--- src/rtl/spi_pkg.sv ---
// spi_pkg: shared state encoding and bit-counter width helper for the SPI memory FSM
package spi_pkg;
   typedef enum logic [2:0] {
      S_IDLE, S_GET_ADDR, S_GOT_ADDR, S_READ_LOAD,
      S_READ_SHIFT, S_WRITE_RECV, S_WRITE_COMMIT, S_DONE
   } state_t;
   function automatic int cnt_w(input int w);
      return $clog2(w + 1);
   endfunction
endpackage

--- src/rtl/spi_bit_counter.sv ---
// spi_bit_counter: saturating bit counter with clear, increment and last-pulse detect
// ports: clk, reset (sync, active high), clear_i, inc_i, last_o (this increment reaches width)
module spi_bit_counter
   import spi_pkg::*;
#(
   parameter int width = 8
) (
   input  logic clk,
   input  logic reset,
   input  logic clear_i,
   input  logic inc_i,
   output logic last_o
);
   localparam int W = cnt_w(width);
   localparam logic [W-1:0] LAST = W'(width - 1);
   localparam logic [W-1:0] FULL = W'(width);
   logic [W-1:0] cnt_q;
   assign last_o = inc_i && cnt_q == LAST;
   always_ff @(posedge clk) begin
      if (reset || clear_i) cnt_q <= '0;
      else if (inc_i && cnt_q != FULL) cnt_q <= cnt_q + 1'b1;
   end
endmodule

--- src/rtl/spi_mem_fsm.sv ---
// spi_mem_fsm: SPI slave transaction controller for a small data memory
// ports: clk, reset (sync, active high), chipSelectN, sclkPosEdge/sclkNegEdge (edge pulses),
//        readWrite (1 = read); strobes addrLatchEnable, shiftRegLoad, dataMemWriteEnable,
//        and misoBufferEnable held through the read shift phase
module spi_mem_fsm
   import spi_pkg::*;
#(
   parameter int width = 8
) (
   input  logic clk,
   input  logic reset,
   input  logic chipSelectN,
   input  logic sclkPosEdge,
   input  logic sclkNegEdge,
   input  logic readWrite,
   output logic addrLatchEnable,
   output logic shiftRegLoad,
   output logic misoBufferEnable,
   output logic dataMemWriteEnable
);
   state_t state_q, state_d;
   logic cnt_clr, cnt_inc, cnt_last;
   // only the edge the current state counts is ever fed to the counter
   assign cnt_clr = chipSelectN || state_q == S_IDLE || state_q == S_GOT_ADDR;
   assign cnt_inc = ((state_q == S_GET_ADDR || state_q == S_WRITE_RECV) && sclkPosEdge) ||
                    (state_q == S_READ_SHIFT && sclkNegEdge);
   spi_bit_counter #(.width(width)) u_cnt (
      .clk    (clk),
      .reset  (reset),
      .clear_i(cnt_clr),
      .inc_i  (cnt_inc),
      .last_o (cnt_last)
   );
   always_comb begin
      state_d = state_q;
      if (chipSelectN) state_d = S_IDLE;
      else
         case (state_q)
            S_IDLE:         state_d = S_GET_ADDR;
            S_GET_ADDR:     state_d = cnt_last ? S_GOT_ADDR : S_GET_ADDR;
            S_GOT_ADDR:     state_d = readWrite ? S_READ_LOAD : S_WRITE_RECV;
            S_READ_LOAD:    state_d = S_READ_SHIFT;
            S_READ_SHIFT:   state_d = cnt_last ? S_DONE : S_READ_SHIFT;
            S_WRITE_RECV:   state_d = cnt_last ? S_WRITE_COMMIT : S_WRITE_RECV;
            S_WRITE_COMMIT: state_d = S_DONE;
            default:        state_d = S_DONE;
         endcase
   end
   // outputs are registered from the next state so they stay Moore and glitch-free
   always_ff @(posedge clk) begin
      if (reset) begin
         state_q            <= S_IDLE;
         addrLatchEnable    <= 1'b0;
         shiftRegLoad       <= 1'b0;
         misoBufferEnable   <= 1'b0;
         dataMemWriteEnable <= 1'b0;
      end else begin
         state_q            <= state_d;
         addrLatchEnable    <= state_d == S_GOT_ADDR;
         shiftRegLoad       <= state_d == S_READ_LOAD;
         misoBufferEnable   <= state_d == S_READ_SHIFT;
         dataMemWriteEnable <= state_d == S_WRITE_COMMIT;
      end
   end
endmodule

--- config.mk ---
export PLATFORM = asap7
export DESIGN_NAME = spi_mem_fsm
export DESIGN_NICKNAME = d
export VERILOG_FILES = /design/src/rtl/spi_pkg.sv /design/src/rtl/spi_bit_counter.sv /design/src/rtl/spi_mem_fsm.sv
export SDC_FILE = /design/constraint.sdc
export NUM_CORES = 1
export LEC_CHECK = 0
export ABC_CLOCK_PERIOD_IN_PS = 680
export BUFFER_PORTS_ARGS = -buffer_cell BUFx2_ASAP7_75t_R
export CAP_MARGIN = 20
export CELL_PAD_IN_SITES_DETAIL_PLACEMENT = 0
export CELL_PAD_IN_SITES_GLOBAL_PLACEMENT = 2
export CORE_UTILIZATION = 25
export CORNER = TC
export DETAILED_ROUTE_END_ITERATION = 7
export GPL_TIMING_DRIVEN = 1
export PLACE_DENSITY_LB_ADDON = 0.1
export SLEW_MARGIN = 10
export SYNTH_ARGS = -nofsm -noshare
export SYNTH_HDL_FRONTEND = slang
export SYNTH_HIERARCHICAL = 1
export SYNTH_MINIMUM_KEEP_SIZE = 0
export SYNTH_SLANG_ARGS = --single-unit
--- constraint.sdc ---
# times in ps, capacitances in fF
create_clock -name clk -period 680 [get_ports clk]
set_clock_uncertainty 10 [all_clocks]
set_input_delay 68 -clock clk [delete_from_list [all_inputs] [get_ports clk]]
set_output_delay 68 -clock clk [all_outputs]
set_load 0.5 [all_outputs]
==> metrics.cfg, run 1 <==
[pwr]
ir_drop_uv=1183
seqPwrFrac_pct=49.8
p_comb_share_pct=5.0
p_switching_mw=0.008125
p_clk_share_pct=45.1
pwr_density_cell_nw_per_um2=3811
p_leak_nw=8.581
sw_frac_of_total_pct=20.95
p_int_mw=0.03066
power_mw=0.03879

[clock_network]
cts_num_sinks=11
cts_tree=done
clock_path_buffers=2
cts_hold_buffers=0
htreeDepth=1
clkLatencyLatePin_ps=41
cts_buffers=3
path_clk_slew_ps=24
clock-root-buffer=BUFx2
cts_setup_buffers=0
cts_resized=0

[synth]
synth.largest_area_cell=DFFHQNx1
yosysUniqueCellTypes=25
syn_nets=70
synth.most_common_cell=INVx1
synth_top_area_share_pct=39.01
synthesis.area_um2=8.223
synthCells=64
synth_area_leaders=DFFHQNx1, AO21x1, INVx1, OA31x2, AND2x2
avgSynthCellArea_um2=0.1285
synth_ff_type=DFFHQNx1
ys_seq_area_share_pct=39.01
yosysWarningCount=33
async_flop_share_pct=0
ys_ff_latch=11
synthTopCellsByCount=INVx1, DFFHQNx1, AO21x1

[placement]
dp_slack_ps=353.6
gp_congestion=0.4892
dp_hpwl_um=105.3
portBuffers=9

[route]
detail-route-antenna-nets=0
drt-total-wl_um=127
wl_m2_um=54
wl_m4_um=14
first_iter_violations=6
highest_layer=M5
wl_m3_um=50
viasPerCell=4.670
drtPass1Iterations=2
wl_per_cell_um=1.104
drcViolationCount=0
via_count=537

[sta]
tightest_slew_ps=77.74
grt_setup_unrepaired=no
finalSetupViolCount=0
slew_viol_final=0
finalHoldViolCount=0
min_period_over_period_pct=47.31
fin_crit_ps=321.7
layout_setup_ws_ps=358.3
fin_tns_setup_ps=0
clock.fmax_ghz=3.108
maxSlewHeadroom_pct=75.70

[critical_path]
start_kind=flop
setup.worst_path.start=state_q[2]
rr_worst_depth=8
worstReg2RegEnd=shiftRegLoad
path_class=reg -> reg
worstSetupEndpoint=shiftRegLoad
cp.arrival_ps=344
timing.rr.start=state_q[2]
cp_max_fo=6
ff2ff_setup_slack_ps=358
crit_required_ps=702
critPathCaptureType=flop

[final_layout]
drive_gt1_share_pct=40.00
utilization_pct=33.24
fin_nets=82
fillers=167
num_antenna_cells=0
syn2layout_area_growth_pct=23.76

[grt]
grt_pass1_wl_um=226
track_usage_pct=3.131
grt_max_degree=10
grt.overflow.total=0
grt_pass1_vias=522

[min_path]
hp-class=in -> reg
hold_start=reset

[floorplan]
io_pins=10
dieArea_um2=59.83
rows=20
dieHeight_um=7.735
core_um2=30.62
start_util_pct=26.86
die_x_um=7.735

[job]
cap_violations=0

[status]
status=finished, final reports clean

[layout make-up]
cell class	instances	area (um2)	share of cell area (%)
multi-input combinational	36	3.980	39.11
sequential	11	3.208	31.52
tap	40	1.166	11.46
inverter	15	0.7436	7.307
timing repair buffer	9	0.6561	6.447
clock buffer	4	0.4228	4.155
[layout by cell type, fill, tap and decap left out, types with 2 or more instances in the layout]
master,count
OR3x1,3
AND3x1,3
AO21x1,6
AND2x2,4
INVx1,12
OA31x2,2
DFFHQNx1,11
AND5x1,2
OA21x2,3
NOR2x1,2
BUFx2,12
[flip-flops by register name (all words and copies together) (netlist names)]
register / flops
u_cnt/cnt_q: 4
state_q: 3
addrLatchEnable: 1
dataMemWriteEnable: 1
misoBufferEnable: 1
shiftRegLoad: 1
[worst max-delay path, cell delays in order (launching register included)]
cell and delay, ps:
DFFHQNx1 66, INVx1 31, AND3x1 30, AO21x1 16
AND2x2 29, AND5x2 49, OR4x1 25, OA211x2 30
AND3x2 27
[layer usage]
layer / up-vias / GRT usage [%]
M1: 238 / -
M2: 261 / 6.512
M3: 31 / 4.846
M4: 7 / 1.822
M5: 0 / 2.575
M6: 0 / 0
M7: - / 0
[through the flow]
stage          hold WS, ps  instances  area [um2]
6_report             45.26        115       10.18
5_1_grt              43.47        115       10.18
4_1_cts              44.14        115       10.18
3_5_place_dp         66.31        111       9.754
3_3_place_gp         67.03        111       9.754
2_1_floorplan        61.07         64       8.223
[worst min path at each step]
stage | endpoint | slack (ps) | depth (start not counted)
2_1_floorplan | addrLatchEnable | 61 | 1
3_3_place_gp | addrLatchEnable | 67 | 1
3_5_place_dp | addrLatchEnable | 66 | 1
4_1_cts | state_q[1] | 44 | 3
5_1_grt | state_q[1] | 43 | 3
6_report | state_q[1] | 45 | 3
[logic make-up (layout without fill, tap and decap cells)]
group	count (synthesis)	count (layout)	synth area share (%)
AOI/OAI and AO/OA	16	16	23.23
buffers and inverters	17	28	12.59
DFF	11	11	39.01
and+or+nand+nor	20	20	25.18
[power by group through the flow]
stage / logic, mW / clock network (mW) / registers, mW
6_report: 0.00196 / 0.0175 / 0.0193
5_1_grt: 0.00208 / 0.0187 / 0.0193
4_1_cts: 0.00196 / 0.0178 / 0.0193
3_5_place_dp: 0.00195 / 0 / 0.0201
3_3_place_gp: 0.00201 / 0 / 0.0201
2_1_floorplan: 0.00137 / 0 / 0.0201
Note: power is estimated with default switching activity, not from simulation.
==> run 2: changes to the inputs <==
ABC_CLOCK_PERIOD_IN_PS = 290   (was 680)
clock period = 290 ps   (was 680 ps; I/O delays follow)
==> run 2 against run 1 <==
Effect of this change: non-clock buffer count up 6; sequential share of layout area down 1.7 points; maximum frequency up 18%; flip-flop and latch count unchanged; final cell count up 5.2%; first-iteration DRC count unchanged; cell area up 5.9%.
==> metrics.cfg, run 2 (same netlist as run 1, synthesis figures left out) <==
[placement]
dp_hpwl_um=106.2  ; +0.85%
gp_congestion=0.4967  ; +1.5%
portBuffers=9  ; unchanged
placed_cell_area_um2=10.35  ; +6.1%

[pwr]
seqPwrFrac_pct=49.1  ; -0.7 points
p_switching_mw=0.01913  ; +140%
sw_frac_of_total_pct=20.82  ; -0.12 points
p_int_mw=0.07271  ; +140%
power_mw=0.09185  ; +140%
p_comb_share_pct=6.3  ; +1.3 points
p_leak_nw=9.778  ; +14%
pwr_density_cell_nw_per_um2=8524  ; +120%
ir_drop_uv=3274  ; +180%
p_clk_share_pct=44.6  ; -0.5 points

[clock_network]
clkLatencyLatePin_ps=41  ; about the same
cts_num_sinks=11  ; unchanged
htreeDepth=1  ; unchanged
cts_resized=0  ; unchanged
clock-root-buffer=BUFx2
cts_tree=done
cts_setup_buffers=0  ; unchanged
cts_buffers=3  ; unchanged
path_clk_slew_ps=24  ; about the same
clock_path_buffers=2  ; unchanged
cts_hold_buffers=0  ; unchanged

[sta]
slew_viol_final=0  ; unchanged
clock.fmax_ghz=3.654  ; +18%
fin_crit_ps=273.7  ; -48.06 ps
fin_tns_setup_ps=0  ; unchanged
tightest_slew_ps=60.62  ; -17.13 ps
min_period_over_period_pct=94.37  ; +47 points
grt_setup_unrepaired=no
finalHoldViolCount=0  ; unchanged
finalSetupViolCount=0  ; unchanged
maxSlewHeadroom_pct=81.06  ; +5.4 points

[floorplan]
rows=20  ; unchanged
dieArea_um2=59.83  ; unchanged
die_x_um=7.735  ; unchanged
io_pins=10  ; unchanged
dieHeight_um=7.735  ; unchanged
start_util_pct=26.86  ; unchanged
core_um2=30.62  ; unchanged

[route]
drcViolationCount=0  ; unchanged
drtPass1Iterations=2  ; unchanged
viasPerCell=4.711  ; +0.88%
wl_per_cell_um=1.116  ; +1.0%
drt-total-wl_um=135  ; +6.3%
via_count=570  ; +6.1%
first_iter_violations=6  ; unchanged
detail-route-antenna-nets=0  ; unchanged

[grt]
grt_pass1_wl_um=222  ; -1.8%
grt.overflow.total=0  ; unchanged
grt_pass1_vias=530  ; +1.5%
grt_max_degree=9  ; -1
track_usage_pct=3.048  ; -0.083 points

[final_layout]
fillers=159  ; -4.8%
top_register=u_cnt/cnt_q
drive_gt1_share_pct=45.68  ; +5.7 points
top_regs=u_cnt/cnt_q (4), state_q (3)
largest_register_ffs=4  ; unchanged
layout_common_cells=BUFx2, INVx1, DFFHQNx1
fin_area_um2=10.77  ; +5.9%
num_antenna_cells=0  ; unchanged
fin_nets=88  ; +7.3%
final_common_cell=BUFx2
syn2layout_area_growth_pct=31.03

[critical_path]
critPathCaptureType=flop
path_class=reg -> reg
cp_max_fo=5  ; -1
start_kind=flop
crit_required_ps=321  ; -381 ps
cp.arrival_ps=305  ; -39 ps

[status]
status=finished, final reports clean

[job]
cap_violations=0  ; unchanged

[min_path]
hp-class=in -> reg

run 2: power by group through the flow:
stage | Combinational [mW] | Sequential (mW) | Clock (mW)
2_1_floorplan | 0.00337 | 0.0471 | 0
3_3_place_gp | 0.00589 | 0.0469 | 0
3_5_place_dp | 0.00580 | 0.0470 | 0
4_1_cts | 0.00582 | 0.0450 | 0.0420
5_1_grt | 0.00614 | 0.0450 | 0.0434
6_report | 0.00583 | 0.0451 | 0.0410
run 2: worst paths after layout:
path / slack (ps) / start / cells past startpoint / to
setup / recovery: 16 / state_q[2] / 8 / shiftRegLoad
setup reg to reg: 16 / state_q[2] / 8 / shiftRegLoad
hold / removal: 7 / reset / 3 / state_q[1]
hold reg to reg: 71 / u_cnt/cnt_q[2] / 2 / u_cnt/cnt_q[2]
run 2: stage by stage:
step	hold slack [ps]	util, %	std cells	setup slack, ps
3_5_place_dp	54.48	33.81	117	13.34
4_1_cts	5.770	35.19	121	17.12
3_3_place_gp	56.20	33.81	117	13.24
5_1_grt	6.618	35.19	121	10.72
2_1_floorplan	30.31	-	64	-15.55
6_report	7.213	35.19	121	16.34
run 2: metal layers:
layer  global-route usage (%)  wire [um]  share of wire, %
M7                          0          0                 0
M6                          0          0                 0
M5                      1.574          7               5.2
M4                      1.612         11               8.1
M3                      5.005         56                41
M2                      6.972         60                44
run 2: area by class of cell:
cell class / instances / area (um2) / area share (%)
repair buffers: 15 / 1.181 / 10.96
inverters: 15 / 0.7582 / 7.037
clock buffers: 4 / 0.4228 / 3.924
multi-input cells: 36 / 4.039 / 37.48
well taps: 40 / 1.166 / 10.83
flip-flops and latches: 11 / 3.208 / 29.77
run 2: worst max-delay path, cell delays in order, from the launching register on:
cell and delay, ps:
DFFHQNx1 61, INVx2 10, AND3x1 17, AO21x1 23
AND2x4 21, AND5x2 25, OR4x1 43, OA211x2 44
AND3x2 19
==> run 3: changes to the inputs <==
CELL_PAD_IN_SITES_DETAIL_PLACEMENT = 2   (was 0)
==> run 3 against run 2 <==
Effect of this change: worst setup slack hardly changed; core utilization is 0.43 points lower; flip-flop and latch count stayed put; sequential share of layout area is 0.37 points higher; highest routed layer unchanged.
==> metrics.cfg, run 3 (same netlist as run 1, synthesis figures left out) <==
[grt]
grt_max_degree=9  ; unchanged
grt_pass1_wl_um=266  ; +20%
track_usage_pct=3.621  ; +0.57 points
grt.overflow.total=0  ; unchanged
grt_pass1_vias=601  ; +13%

[min_path]
hold_start=reset
hp-class=in -> reg

[pwr]
ir_drop_uv=2643  ; -19%
p_leak_nw=9.540  ; -2.4%
power_mw=0.08116  ; -12%
pwr_density_cell_nw_per_um2=7625  ; -11%

[clock_network]
cts_tree=done
cts_num_sinks=11  ; unchanged
cts_resized=0  ; unchanged
cts_hold_buffers=0  ; unchanged
cts_buffers=3  ; unchanged
clock-root-buffer=BUFx2
clock_path_buffers=2  ; unchanged
htreeDepth=1  ; unchanged
cts_setup_buffers=0  ; unchanged
clkLatencyLatePin_ps=41  ; about the same
path_clk_slew_ps=22  ; -2 ps

[final_layout]
top_register=u_cnt/cnt_q
drive_gt1_share_pct=45.68  ; unchanged
largest_register_ffs=4  ; unchanged
final_common_cell=BUFx2
syn2layout_area_growth_pct=29.43
fin_nets=88  ; unchanged
top_regs=u_cnt/cnt_q (4), state_q (3)
layout_common_cells=BUFx2, INVx1, DFFHQNx1
num_antenna_cells=0  ; unchanged

[placement]
portBuffers=9  ; unchanged
gp_congestion=0.4967  ; unchanged
dp_hpwl_um=122.4  ; +15%

[critical_path]
cp_max_fo=5  ; unchanged
rr_worst_depth=8  ; unchanged
ff2ff_setup_slack_ps=16  ; about the same
setup.worst_path.start=state_q[2]
worstReg2RegEnd=shiftRegLoad
cp.arrival_ps=304  ; about the same
start_kind=flop
worstSetupEndpoint=shiftRegLoad
crit_required_ps=320  ; about the same
path_class=reg -> reg
timing.rr.start=state_q[2]
critPathCaptureType=flop

[floorplan]
core_um2=30.62  ; unchanged
die_x_um=7.735  ; unchanged
dieHeight_um=7.735  ; unchanged
io_pins=10  ; unchanged
rows=20  ; unchanged
dieArea_um2=59.83  ; unchanged
start_util_pct=26.86  ; unchanged

[sta]
fin_crit_ps=273.6  ; -0.04330 ps
fin_tns_setup_ps=0  ; unchanged
grt_setup_unrepaired=no
clock.fmax_ghz=3.655  ; about the same
min_period_over_period_pct=94.35  ; about the same
finalSetupViolCount=0  ; unchanged
slew_viol_final=0  ; unchanged
tightest_slew_ps=62.90  ; +2.287 ps
maxSlewHeadroom_pct=80.34  ; -0.71 points
finalHoldViolCount=0  ; unchanged

[route]
wl_per_cell_um=1.306  ; +17%
drtPass1Iterations=2  ; unchanged
detail-route-antenna-nets=0  ; unchanged
viasPerCell=4.711  ; unchanged
drt-total-wl_um=158  ; +17%
via_count=570  ; unchanged
first_iter_violations=9  ; +3
drcViolationCount=0  ; unchanged

[status]
status=finished, final reports clean

[job]
cap_violations=0  ; unchanged

[run 3: cell types whose count changed in the layout (fill, tap and decap cells not counted)]
cell / before / now
BUFx10: 1 / 0
BUFx2: 12 / 13
[run 3: metrics by stage]
| stage | setup slack (ps) | instances | utilization [%] | hold slack (ps) | area [um2] |
|---|---|---|---|---|---|
| floorplan | -15.55 | 64 | - | 30.31 | 8.296 |
| global placement | 13.24 | 117 | 33.81 | 56.20 | 10.35 |
| detailed placement | 11.17 | 117 | 33.81 | 55.88 | 10.35 |
| CTS | 15.25 | 121 | 34.76 | 9.079 | 10.64 |
| global route | 8.754 | 121 | 34.76 | 9.080 | 10.64 |
| finish | 16.38 | 121 | 34.76 | 10.24 | 10.64 |
[run 3: final cells by class]
type / instances / area, um2
Inverter: 15 / 0.7582
Clock buffer: 4 / 0.2916
Multi-Input combinational cell: 36 / 4.039
Tap cell: 40 / 1.166
Fill cell: 183 / 19.97
Sequential cell: 11 / 3.208
Timing Repair Buffer: 15 / 1.181
[run 3: critical path, cell delays in order (launching register included)]
cell      delay [ps]
DFFHQNx1          60
INVx2             11
AND3x1            17
AO21x1            23
AND2x4            21
AND5x2            25
OR4x1             43
OA211x2           43
AND3x2            19
[run 3: power breakdown]
part	total, mW	switching (mW)	internal, mW
combinational	0.00585	0.00291	0.00294
sequential	0.0451	0.000261	0.0448
clock	0.0302	0.0162	0.0140
[run 3: metal layers]
layer	share of wire [%]	global-route usage, %	wire [um]	up-vias
M5	3.8	1.931	6	0
M2	46	8.103	73	293
M7	0	0	0	-
M1	-	-	-	250
M6	0	0	0	0
M4	7.6	1.752	12	8
M3	41	6.177	65	19
[run 3: worst min path at each step]
| stage | end | slack [ps] | depth (start not counted) |
|---|---|---|---|
| floorplan | state_q[1] | 30 | 2 |
| global placement | state_q[1] | 56 | 3 |
| detailed placement | state_q[1] | 56 | 3 |
| CTS | state_q[1] | 9 | 3 |
| global route | state_q[1] | 9 | 3 |
| finish | state_q[1] | 10 | 3 |
